$ cat src/rtl/cafe_pkg.sv
// -----------------------------------------------------------------------------
// cafe_pkg
// Shared definitions for the coffee-machine payment path:
//   - PRECIO_W / CREDITO_W : widths of the order price and the accumulated credit
//   - MONEDA_*             : 2-bit coin codes
//   - estado_t             : collection FSM states
//   - valor_moneda()       : coin code -> value in coin units (CREDITO_W bits)
// -----------------------------------------------------------------------------
package cafe_pkg;

    localparam int PRECIO_W  = 4;
    localparam int CREDITO_W = 5;

    localparam logic [1:0] MONEDA_1  = 2'd0;
    localparam logic [1:0] MONEDA_2  = 2'd1;
    localparam logic [1:0] MONEDA_5  = 2'd2;
    localparam logic [1:0] MONEDA_10 = 2'd3;

    typedef enum logic [1:0] {
        INACTIVO    = 2'd0,
        COBRANDO    = 2'd1,
        PAGADO      = 2'd2,
        DEVOLVIENDO = 2'd3
    } estado_t;

    function automatic logic [CREDITO_W-1:0] valor_moneda(input logic [1:0] codigo);
        logic [CREDITO_W-1:0] valor;
        case (codigo)
            MONEDA_1: valor = CREDITO_W'(1);
            MONEDA_2: valor = CREDITO_W'(2);
            MONEDA_5: valor = CREDITO_W'(5);
            default:  valor = CREDITO_W'(10);
        endcase
        return valor;
    endfunction

endpackage

$ cat src/rtl/temporizador_inactividad.sv
// -----------------------------------------------------------------------------
// temporizador_inactividad
// Counts consecutive coin-less cycles while collecting.
// Ports:
//   clk         system clock
//   reset       asynchronous active-low reset
//   i_limpiar   clear the count (coin accepted, or not collecting)
//   i_contar    count this cycle as idle
//   o_expirado  high in the idle cycle that brings the count to TIMEOUT_CICLOS,
//               so the owner can leave the collecting state on that same edge
// -----------------------------------------------------------------------------
module temporizador_inactividad #(
    parameter int TIMEOUT_CICLOS = 255,
    parameter int ANCHO_TMR      = 8
) (
    input  logic clk,
    input  logic reset,
    input  logic i_limpiar,
    input  logic i_contar,
    output logic o_expirado
);

    localparam logic [ANCHO_TMR-1:0] LIMITE = ANCHO_TMR'(TIMEOUT_CICLOS - 1);

    logic [ANCHO_TMR-1:0] r_cuenta;

    always_ff @(posedge clk or negedge reset) begin
        if (!reset) begin
            r_cuenta <= '0;
        end else if (i_limpiar) begin
            r_cuenta <= '0;
        end else if (i_contar) begin
            r_cuenta <= r_cuenta + 1'b1;
        end
    end

    // r_cuenta holds the idle cycles already elapsed; this idle cycle is the
    // TIMEOUT_CICLOS-th one when the count sits one below the limit.
    assign o_expirado = i_contar && !i_limpiar && (r_cuenta == LIMITE);

endmodule

$ cat src/rtl/cobro_pago.sv
// -----------------------------------------------------------------------------
// cobro_pago
// Payment collection ahead of the coffee controller. Latches the order price,
// accumulates coins, pulses PAGO_RECIBIDO with the change once the price is
// covered, and refunds the credit on cancel or inactivity timeout.
// Ports:
//   clk, reset        clock / asynchronous active-low reset
//   precio            order price (coin units), sampled with pedido_valido
//   pedido_valido     one-cycle order request
//   moneda_valida     one-cycle coin strobe, moneda_valor = coin code
//   cancelar          user cancel
//   PAGO_RECIBIDO     one-cycle pulse, payment complete
//   cambio            change/refund, non-zero only with a pulse
//   devolucion        one-cycle refund pulse
//   credito           accumulated credit
//   ocupado           not idle
//   moneda_rechazada  one-cycle pulse after a coin arrives outside COBRANDO
// All outputs come straight from registers.
// -----------------------------------------------------------------------------
module cobro_pago
    import cafe_pkg::*;
#(
    parameter int TIMEOUT_CICLOS = 255,
    parameter int ANCHO_TMR      = 8
) (
    input  logic                 clk,
    input  logic                 reset,
    input  logic [PRECIO_W-1:0]  precio,
    input  logic                 pedido_valido,
    input  logic                 moneda_valida,
    input  logic [1:0]           moneda_valor,
    input  logic                 cancelar,
    output logic                 PAGO_RECIBIDO,
    output logic [CREDITO_W-1:0] cambio,
    output logic                 devolucion,
    output logic [CREDITO_W-1:0] credito,
    output logic                 ocupado,
    output logic                 moneda_rechazada
);

    estado_t                r_estado, w_estado_next;
    logic [PRECIO_W-1:0]    r_precio, w_precio_next;
    logic [CREDITO_W-1:0]   r_credito, w_credito_next;
    logic [CREDITO_W-1:0]   r_cambio, w_cambio_next;
    logic                   r_pago, w_pago_next;
    logic                   r_devol, w_devol_next;
    logic                   r_rechazo, w_rechazo_next;
    logic                   r_ocupado;
    logic [CREDITO_W-1:0]   w_suma;
    logic                   w_cobrando;
    logic                   w_expirado;

    assign w_cobrando = (r_estado == COBRANDO);

    // Idle timer: held at zero outside COBRANDO so every collection starts fresh.
    temporizador_inactividad #(
        .TIMEOUT_CICLOS (TIMEOUT_CICLOS),
        .ANCHO_TMR      (ANCHO_TMR)
    ) u_temporizador (
        .clk        (clk),
        .reset      (reset),
        .i_limpiar  (!w_cobrando || moneda_valida),
        .i_contar   (w_cobrando && !moneda_valida),
        .o_expirado (w_expirado)
    );

    always_ff @(posedge clk or negedge reset) begin
        if (!reset) begin
            r_estado  <= INACTIVO;
            r_precio  <= '0;
            r_credito <= '0;
            r_cambio  <= '0;
            r_pago    <= 1'b0;
            r_devol   <= 1'b0;
            r_rechazo <= 1'b0;
            r_ocupado <= 1'b0;
        end else begin
            r_estado  <= w_estado_next;
            r_precio  <= w_precio_next;
            r_credito <= w_credito_next;
            r_cambio  <= w_cambio_next;
            r_pago    <= w_pago_next;
            r_devol   <= w_devol_next;
            r_rechazo <= w_rechazo_next;
            r_ocupado <= (w_estado_next != INACTIVO);
        end
    end

    always_comb begin
        w_estado_next  = r_estado;
        w_precio_next  = r_precio;
        w_credito_next = r_credito;
        w_cambio_next  = '0;
        w_pago_next    = 1'b0;
        w_devol_next   = 1'b0;
        // Coins are only accepted while collecting; a coin arriving together
        // with the request is still seen in INACTIVO and therefore rejected.
        w_rechazo_next = moneda_valida && !w_cobrando;
        // Credit stays below the price (max 14) so credit + 10 fits in 5 bits.
        w_suma         = moneda_valida ? (r_credito + valor_moneda(moneda_valor)) : r_credito;

        case (r_estado)
            INACTIVO: begin
                if (pedido_valido) begin
                    w_precio_next  = precio;
                    w_credito_next = '0;
                    if (precio == '0) begin
                        w_estado_next = PAGADO;
                        w_pago_next   = 1'b1;
                    end else begin
                        w_estado_next = COBRANDO;
                    end
                end
            end
            COBRANDO: begin
                // Cancel beats completion and refunds a coin inserted alongside it.
                if (cancelar) begin
                    w_estado_next  = DEVOLVIENDO;
                    w_devol_next   = 1'b1;
                    w_cambio_next  = w_suma;
                    w_credito_next = '0;
                end else if (w_suma >= {1'b0, r_precio}) begin
                    w_estado_next  = PAGADO;
                    w_pago_next    = 1'b1;
                    w_cambio_next  = w_suma - {1'b0, r_precio};
                    w_credito_next = '0;
                end else if (w_expirado) begin
                    // Expiry only happens on coin-less cycles, so suma == credit.
                    w_estado_next  = DEVOLVIENDO;
                    w_devol_next   = 1'b1;
                    w_cambio_next  = r_credito;
                    w_credito_next = '0;
                end else begin
                    w_credito_next = w_suma;
                end
            end
            PAGADO, DEVOLVIENDO: begin
                w_estado_next  = INACTIVO;
                w_credito_next = '0;
            end
            default: begin
                w_estado_next  = INACTIVO;
                w_credito_next = '0;
            end
        endcase
    end

    assign PAGO_RECIBIDO    = r_pago;
    assign devolucion       = r_devol;
    assign cambio           = r_cambio;
    assign credito          = r_credito;
    assign ocupado          = r_ocupado;
    assign moneda_rechazada = r_rechazo;

endmodule
$ cat config.mk
export PLATFORM = ihp-sg13g2
export DESIGN_NAME = cobro_pago
export DESIGN_NICKNAME = d
export VERILOG_FILES = /design/src/rtl/cafe_pkg.sv /design/src/rtl/temporizador_inactividad.sv /design/src/rtl/cobro_pago.sv
export SDC_FILE = /design/constraint.sdc
export NUM_CORES = 1
export LEC_CHECK = 0
export ABC_AREA = 0
export BUFFER_PORTS_ARGS = -buffer_cell sg13g2_buf_2
export CORE_AREA = 18 18 99 102
export CTS_CLUSTER_SIZE = 4
export DETAILED_ROUTE_END_ITERATION = 12
export DIE_AREA = 0 0 117 120
export PLACE_DENSITY = 0.79
export SLEW_MARGIN = 20
export SYNTH_ARGS = -nofsm -noshare
export SYNTH_HDL_FRONTEND = slang
export SYNTH_HIERARCHICAL = 1
export SYNTH_SLANG_ARGS = --single-unit
$ cat constraint.sdc
create_clock -name clk -period 4.9 [get_ports clk]
set_input_delay 0.245 -clock clk [delete_from_list [all_inputs] [get_ports clk]]
set_output_delay 0.245 -clock clk [all_outputs]
set_load 0.03 [all_outputs]
==> metrics.cfg, run 1 <==
[cts]
clock-sinks=27
holdBufCountCts=0
clock-root-buffer=buf_4
numCtsBuffers=5
cts_buffer_depth=2
htreeDepth=2
path_clk_slew_ns=0.05
clk_latency_ns=0.19
cts_tree=done
postCtsSetupRepairBufs=0
cts_resized=0

[sta]
rsz0062_at_grt=false
setup-tns-final_ns=0
drv_fanout=0
finClkSkew_ns=0.003608
setup_slack_ns=2.829
hold_viol=0
worst-slew-pin-transition_ns=0.5314
fmax_ghz=0.4828
drv_slew=0
setup_viol=0
finalCritPeriodShare=0.4227
slew_headroom=0.7880
whs_ns=0.2195
period_needed_ns=2.071

[global_route]
grt_max_degree=9
grt_pass1_wl_mm=8.460
gr-total-overflow=0
gr-usage-all-layers=0.05344
antenna_found_initial=0
first_global_vias=1403

[setup_path]
crit_start=r_estado[0]
r2r_slack_ns=2.83
endpoint=credito[3]
crit_arrival_ns=2.15
worstReg2RegEnd=credito[3]
critPathLaunchType=register
cp.required_ns=4.98
end_kind=register
rr_worst_depth=10
cp_max_fo=8
r2r_start=r_estado[0]
worst-setup-path-type=register to register

[routing]
wirelength_mm=5.179
dr.pass1.iters=4
ant_nets=0
drcViolationCount=0
drtIter0Drc=70
num_vias=1464
routedWlPerCell_um=21.67
via_per_inst=6.126

[power]
peakVddDrop_mv=1.266
leakage_uw=0.1997
p_per_area_nw_per_um2=197.6

[yosys]
synth_compound_area_frac=0.1488
syn-cell-area_sq_um=3121
yosysSeqAreaShare=0.4238
synth-seq-cells=27
netlist_instances=207
synth.distinct_cells=34
yosys_most_used_dff=dfrbpq_1
syn-num-nets=218
ys_warn_count=4
muxShareOfSynthArea=0.03547
synth-simple-area-share=0.2750
synth_xor_area_frac=0.05582
avgSynthCellArea_sq_um=15.08
synth_comb_area_leader=simple AND/OR/NAND/NOR gates

[min_path]
hold_path.class=primary input to register
whs_path_depth=3

[run]
drv_cap=0

[place]
io_buffers=23
dp_hpwl_mm=4.203
pre_cts_ws_ns=2.725
gp_congestion=0.4742

[layout]
area_delta_synth_final_pct=8.488
antenna_cells=0
utilization=0.5289
drive_gt1_frac=0.1423
final_common_cell=dfrbpq_1
layout.nets=251
final_cell_mix=dfrbpq_1, buf_2, o21ai_1

[die]
die-area_sq_um=14040
die_h_um=120
ioPinCount=25
well_tap_count=0
initial_utilization=0.4875
rows=21
die_width_um=117
core_sq_um=6401

[run_status]
status=finished, final reports clean

## stage by stage
step	cells	instance area (sq um)	power, uW
after floorplan	207	3121	540.2
after global placement	233	3308	588.6
final	239	3386	668.9
after global routing	239	3386	706.4
after detailed placement	233	3308	591.9
after CTS	239	3386	672.5
## flip-flops by register name (all words and copies together) (netlist names)
name and count:
moneda_rechazada 1, r_precio 4, credito 4, devolucion 1, PAGO_RECIBIDO 1, ocupado 1
r_estado 2, u_temporizador/r_cuenta 8, cambio 5
## cell type report
class / instances / area (sq um)
clock buffers: 5 / 72.58
clock inverters: 1 / 5.443
fillers: 374 / 3016
inverters: 11 / 59.88
multi-input cells: 157 / 1608
flip-flops and latches: 27 / 1323
tie cells: 1 / 7.258
repair buffers: 37 / 310.3
## cell families after synthesis
logic type,after synthesis
compound gates,46
mux,6
simple gates,93
flops,27
xor+xnor,12
other cells,1
buf+inv,22
## report_power, final
part | switching, uW | internal, uW
Sequential | 23.9 | 357
Combinational | 122 | 84.1
Clock | 43.8 | 38.3
## worst min path at each step
| stage | from | endpoint | slack (ns) |
|---|---|---|---|
| floorplan | r_estado[1] | r_estado[1] | 0.27 |
| global placement | r_estado[1] | r_estado[1] | 0.30 |
| detailed placement | u_temporizador/r_cuenta[5] | u_temporizador/r_cuenta[5] | 0.31 |
| CTS | precio[3] | r_precio[3] | 0.21 |
| global route | precio[3] | r_precio[3] | 0.21 |
| finish | precio[3] | r_precio[3] | 0.22 |
## synthesized netlist by cell type, types with 2 or more instances
| library cell | n | area [sq um] |
|---|---|---|
| nor3_1 | 5 | 45.36 |
| buf_2 | 2 | 18.14 |
| nand3_1 | 8 | 72.58 |
| or3_1 | 4 | 50.80 |
| nand2_1 | 17 | 123.4 |
| buf_8 | 2 | 47.17 |
| dfrbpq_1 | 27 | 1323 |
| a22oi_1 | 2 | 21.70 |
| a21o_1 | 6 | 76.20 |
| nand2b_1 | 8 | 72.58 |
| xnor2_1 | 8 | 116.1 |
| xor2_1 | 4 | 58.06 |
| nor2_1 | 15 | 108.9 |
| buf_1 | 6 | 43.55 |
| inv_1 | 11 | 59.88 |
| and2_1 | 5 | 45.36 |
| nor4_1 | 4 | 43.55 |
| o21ai_1 | 20 | 181.4 |
| nand4_1 | 10 | 108.9 |
| a21oi_1 | 14 | 127.0 |
| or2_2 | 2 | 21.77 |
| a221oi_1 | 3 | 43.55 |
| and3_1 | 2 | 25.40 |
| nor2b_1 | 8 | 72.58 |
| mux2_1 | 5 | 90.72 |
## worst max-delay path, stage by stage, from the launching register on
cell,delay [ns]
dfrbpq_1,0.23
nor2b_1,0.25
nand2b_1,0.13
inv_1,0.12
nand3_1,0.14
nor3_1,0.46
inv_1,0.28
nand3_1,0.08
or2_2,0.09
a21oi_1,0.05
a21o_1,0.12
## layer usage
| layer | share of wire | global-route usage | routed length [um] | vias to the layer above |
|---|---|---|---|---|
| Metal1 | - | - | - | 804 |
| Metal2 | 0.55 | 0.1452 | 2851 | 634 |
| Metal3 | 0.42 | 0.07844 | 2183 | 26 |
| Metal4 | 0.028 | 0 | 144 | 0 |
| Metal5 | 0 | 0 | 0 | - |
(Power assumes the default switching activity.)
==> run 2: changes to the inputs <==
Settings changed: PLACE_DENSITY 0.79 to 0.82.
Clock period 4.9 ns to 1.9 ns, I/O delays scaled along.
==> metrics.cfg, run 2 (synthesis results as in run 1) <==
[power]
finalPower_uw=1766  ; +160%
leakage_uw=0.1957  ; -2.0%
peakVddDrop_mv=6.320  ; +400%
p_per_area_nw_per_um2=511.3  ; +160%

[global_route]
grt_pass1_wl_mm=9.165  ; +8.3%
gr-total-overflow=0  ; unchanged
first_global_vias=1499  ; +6.8%
gr-usage-all-layers=0.05873  ; +0.005293
antenna_found_initial=0  ; unchanged
grt_max_degree=9  ; unchanged

[layout]
regArea_sq_um=1323  ; unchanged
utilization=0.5397  ; +0.01077
antenna_cells=0  ; unchanged
final_cell_mix=dfrbpq_1, buf_2, buf_1
final_common_cell=dfrbpq_1
area_delta_synth_final_pct=10.70
nFillCells=378  ; +1.1%
finalInstanceArea_sq_um=3455  ; +2.0%
multiInputGateArea_sq_um=1608  ; unchanged
drive_gt1_frac=0.1452  ; +0.002902
largest_register=u_temporizador/r_cuenta
largest_register_ffs=8  ; unchanged
layout.nets=260  ; +3.6%

[setup_path]
crit_arrival_ns=1.79  ; -0.36 ns
critPathLaunchType=register
end_kind=register
worst-setup-path-type=register to register
r2r_slack_ns=0.17  ; -2.66 ns
cp_max_fo=8  ; unchanged
cp.required_ns=1.96  ; -3.02 ns

[cts]
path_clk_slew_ns=0.06  ; about the same
htreeDepth=2  ; unchanged
numCtsBuffers=5  ; unchanged
cts_buffer_depth=2  ; unchanged
holdBufCountCts=0  ; unchanged
clock-root-buffer=buf_4
clock-sinks=27  ; unchanged
cts_tree=done
clk_latency_ns=0.20  ; about the same

[run]
drv_cap=0  ; unchanged

[place]
dp_hpwl_mm=4.459  ; +6.1%
placed_area_sq_um=3368  ; +1.8%
io_buffers=23  ; unchanged
gp_congestion=0.4828  ; +1.8%

[routing]
wl_metal2_mm=3.173  ; +11%
wirelength_mm=5.668  ; +9.4%
wl_metal4_um=181  ; +26%
via_per_inst=6.258  ; +2.2%
route.metal3.wl_mm=2.313  ; +6.0%
drtIter0Drc=113  ; +61%
routedWlPerCell_um=22.85  ; +5.5%
num_vias=1552  ; +6.0%
dr.pass1.iters=4  ; unchanged
drcViolationCount=0  ; unchanged
ant_nets=0  ; unchanged

[sta]
worst-slew-pin-transition_ns=0.3828  ; -0.1487 ns
hold_viol=0  ; unchanged
drv_fanout=0  ; unchanged
setup-tns-final_ns=0  ; unchanged
period_needed_ns=1.729  ; -0.3423 ns
slew_headroom=0.8473  ; +0.05930
finalCritPeriodShare=0.9099  ; +0.4872
fmax_ghz=0.5784  ; +20%
rsz0062_at_grt=false
whs_ns=0.06563  ; -0.1539 ns
setup_viol=0  ; unchanged
finClkSkew_ns=0.009607  ; +0.005999 ns
drv_slew=0  ; unchanged

[die]
die_width_um=117  ; unchanged
initial_utilization=0.4875  ; unchanged
die-area_sq_um=14040  ; unchanged
well_tap_count=0  ; unchanged
core_sq_um=6401  ; unchanged
die_h_um=120  ; unchanged
ioPinCount=25  ; unchanged
rows=21  ; unchanged

[run_status]
status=finished, final reports clean

[min_path]
hold_path.class=primary input to register

## run 2: cell types whose count changed in the layout (fill, tap and decap cells not counted), sizes merged
cell | previous run | this run
buf | 42 | 51
## run 2: final cells by class
class,count,share of cell area
Multi-Input combinational cell,157,0.4653
Sequential cell,27,0.3829
Timing Repair Buffer,46,0.1098
Clock buffer,5,0.02101
Inverter,11,0.01733
Tie cell,1,0.002101
Clock inverter,1,0.001576
## run 2: critical path, cell delays in order (launching register included)
cell	delay (ns)
dfrbpq_1	0.26
o21ai_1	0.08
a221oi_1	0.28
and3_2	0.24
xnor2_1	0.09
and2_1	0.10
o21ai_1	0.15
buf_1	0.19
nor2_1	0.07
nor3_1	0.11
## run 2: routing by layer
layer,share of wire,track usage
Metal2,0.56,0.1671
Metal3,0.41,0.08071
Metal4,0.032,0
Metal5,0,0
## run 2: power by group
part	switching [uW]	internal, uW	total [uW]
Combinational	326	236	561
Sequential	61.9	920	982
Clock	123	99.1	223
## run 2: path summary, 6_finish.rpt
check	startpoint	end	cells past startpoint
setup / recovery	credito[0]	r_estado[1]	9
hold / removal	precio[3]	r_precio[3]	3
setup reg to reg	credito[0]	r_estado[1]	9
hold reg to reg	u_temporizador/r_cuenta[6]	u_temporizador/r_cuenta[6]	2
max in group asynchronous	reset	u_temporizador/r_cuenta[3]	3
min in group asynchronous	reset	r_estado[0]	1
## run 2: repair_timing
action / 4_1_cts / 5_1_grt
gates resized for setup: 0 / 1
setup buffers: 0 / 1
setup endpoints to repair: 0 / 7
## run 2: per-stage QoR
step / std cells / setup slack [ns]
3_5_place_dp: 241 / 0.1663
5_1_grt: 248 / 0.009675
2_1_floorplan: 207 / 0.2076
4_1_cts: 247 / 0.1480
6_report: 248 / 0.1711
3_3_place_gp: 241 / 0.2621
==> run 3: changes to the inputs <==
Settings changed: CELL_PAD_IN_SITES_DETAIL_PLACEMENT set to 1, CELL_PAD_IN_SITES_GLOBAL_PLACEMENT set to 2, CORE_AREA 18 18 99 102 to 18 18 144 97, CTS_CLUSTER_SIZE 4 to not set, DIE_AREA 0 0 117 120 to 0 0 162 115, PLACE_DENSITY 0.82 to 0.86, SYNTH_HIERARCHICAL 1 to not set.
==> metrics.cfg, run 3 <==
[setup_path]
critPathMaxStageDelay_ns=0.25  ; -0.03 ns
r2r_start=credito[0]
crit_start=credito[0]
path_common_cell=o21ai_1
cp_max_fo=8  ; unchanged
critPathLaunchType=register
worst-setup-path-type=register to register
cp_cell_sequence=buf_1 > a21o_1 > a21oi_1 > o21ai_1 > nand3_1 > o21ai_1 > o21ai_1 > buf_2 > nand2b_2 > o21ai_1
end_kind=register
cp.required_ns=1.96  ; about the same
crit_arrival_ns=1.77  ; -0.02 ns
slowest_stage=dfrbpq_1

[yosys]
synthTopCellsByCount=dfrbpq_1, a21oi_1, nand2_1, nor2_1, o21ai_1
synth-seq-cells=27  ; unchanged
syn-cell-area_sq_um=3150  ; +0.93%
yosysMostFrequentCell=dfrbpq_1
syn-num-nets=218  ; unchanged
ys_warn_count=1  ; -3
netlist_instances=207  ; unchanged
synth.distinct_cells=36  ; +5.9%
avgSynthCellArea_sq_um=15.22  ; +0.93%
synth_area_leaders=dfrbpq_1, a21oi_1, o21ai_1
yosys.area.top_type=dfrbpq_1
synth_top_area_frac=0.4200  ; -0.003896
yosysSeqAreaShare=0.4200  ; -0.003896
yosys_most_used_dff=dfrbpq_1

[sta]
setup_viol=0  ; unchanged
setup-tns-final_ns=0  ; unchanged
slew_headroom=0.8388  ; -0.008559
fmax_ghz=0.5869  ; +1.5%
drv_fanout=0  ; unchanged
period_needed_ns=1.704  ; -0.02498 ns
hold_viol=0  ; unchanged
whs_ns=0.1023  ; +0.03669 ns
rsz0062_at_grt=false
finClkSkew_ns=0.001542  ; -0.008065 ns
drv_slew=0  ; unchanged
finalCritPeriodShare=0.8968  ; -0.01315
worst-slew-pin-transition_ns=0.4042  ; +0.02146 ns

[global_route]
grt_pass1_wl_mm=10.68  ; +17%
gr-total-overflow=0  ; unchanged
antenna_found_initial=0  ; unchanged
first_global_vias=1738  ; +16%
gr-usage-all-layers=0.05007  ; -0.008662
grt_max_degree=9  ; unchanged

[cts]
clk_latency_ns=0.19  ; about the same
cts_buffer_depth=2  ; unchanged
clock-sinks=27  ; unchanged
htreeDepth=2  ; unchanged
path_clk_slew_ns=0.05  ; about the same
clock-root-buffer=buf_4
cts_tree=done
numCtsBuffers=5  ; unchanged

[die]
die_h_um=115  ; -4.2%
rows=20  ; -4.8%
ioPinCount=25  ; unchanged
well_tap_count=0  ; unchanged
core_sq_um=9507  ; +49%
initial_utilization=0.3313  ; -0.1562
die_width_um=162  ; +38%
die-area_sq_um=18630  ; +33%

[layout]
drive_gt1_frac=0.1613  ; +0.01613
regArea_sq_um=1325  ; +0.14%
nFillCells=698  ; +85%
layout.nets=260  ; unchanged
antenna_cells=0  ; unchanged
utilization=0.3637  ; -0.1759
final_cell_mix=dfrbpq_1, buf_2, nand2_1, nor2_1, a21oi_1
area_delta_synth_final_pct=9.793
largest_register_ffs=8  ; unchanged
multiInputGateArea_sq_um=1628  ; +1.2%
largest_register=u_temporizador.r_cuenta

[run_status]
status=finished, final reports clean

[routing]
dr.pass1.iters=4  ; unchanged
via_per_inst=6.339  ; +1.3%
num_vias=1572  ; +1.3%
ant_nets=0  ; unchanged
drcViolationCount=0  ; unchanged
drtIter0Drc=85  ; -25%
wirelength_mm=6.531  ; +15%
routedWlPerCell_um=26.33  ; +15%

[power]
leakage_uw=0.3682  ; +88%
peakVddDrop_mv=6.589  ; +4.3%
p_per_area_nw_per_um2=538.6  ; +5.4%

[place]
dp_hpwl_mm=5.417  ; +21%
gp_congestion=0.5041  ; +4.4%
io_buffers=23  ; unchanged

[min_path]
hold_path.class=primary input to async pin

[run]
drv_cap=0  ; unchanged

-- run 3: logic make-up (layout without fill, tap and decap cells) --
kind of cell	Yosys count	in the layout	synth area share
compound gates	52	52	0.1693
xor+xnor	12	12	0.05530
buf+inv	17	58	0.06279
flops	27	27	0.4200
mux	4	4	0.02304
other cells	1	1	0.002304
simple gates	94	94	0.2673
-- run 3: stage by stage --
step	cell area (sq um)	total power [uW]	cells	worst slack, ns
floorplan	3150	1461	207	0.3729
global placement	3355	1637	240	0.09609
detailed placement	3355	1652	240	0.02675
CTS	3433	1862	246	0.003518
global route	3458	1985	248	0.01248
finish	3458	1863	248	0.1961
-- run 3: worst paths after layout --
kind                                              end  slack [ns]  cells past startpoint
max                                        credito[1]        0.20                     10
min                        u_temporizador.r_cuenta[0]        0.10                      1
max reg2reg                                credito[1]        0.20                     10
min reg2reg                                   ocupado        0.32                      1
max in group asynchronous                 r_estado[1]        1.33                      3
min in group clk                          r_precio[0]        0.10                      2
-- run 3: metal layers --
metal | GRT usage | vias to the layer above | routed length, um
Metal2 | 0.1155 | 730 | 3212
Metal3 | 0.08832 | 16 | 3237
Metal5 | 0 | - | 0
Metal1 | - | 826 | -
Metal4 | 0 | 0 | 81
-- run 3: worst max-delay path: cells and delay by family, from the launching register on --
kind,cells,cell delay [ns]
compound gates,6,0.75
simple gates,2,0.31
buf+inv,2,0.26
flops,1,0.25
-- run 3: where the power goes --
group / switching [uW] / total [uW] / internal [uW]
logic: 384 / 639 / 255
registers: 72.8 / 1010 / 940
clock network: 112 / 211 / 98.8
total: 568 / 1860 / 1290
-- run 3: timing repair --
item	in CTS	in global routing
gates resized for setup	0	4
pin swaps	1	3
hold buffers	0	0
setup endpoints to repair	1	10
setup buffers	0	2
-- run 3: layout make-up --
cell class                      instances  area share
Clock buffer                            5     0.02099
Clock inverter                          1    0.001574
Inverter                                9     0.01784
Multi-Input combinational cell        162      0.4706
Sequential cell                        27      0.3830
Tie cell                                1    0.002099
Timing Repair Buffer                   43      0.1039
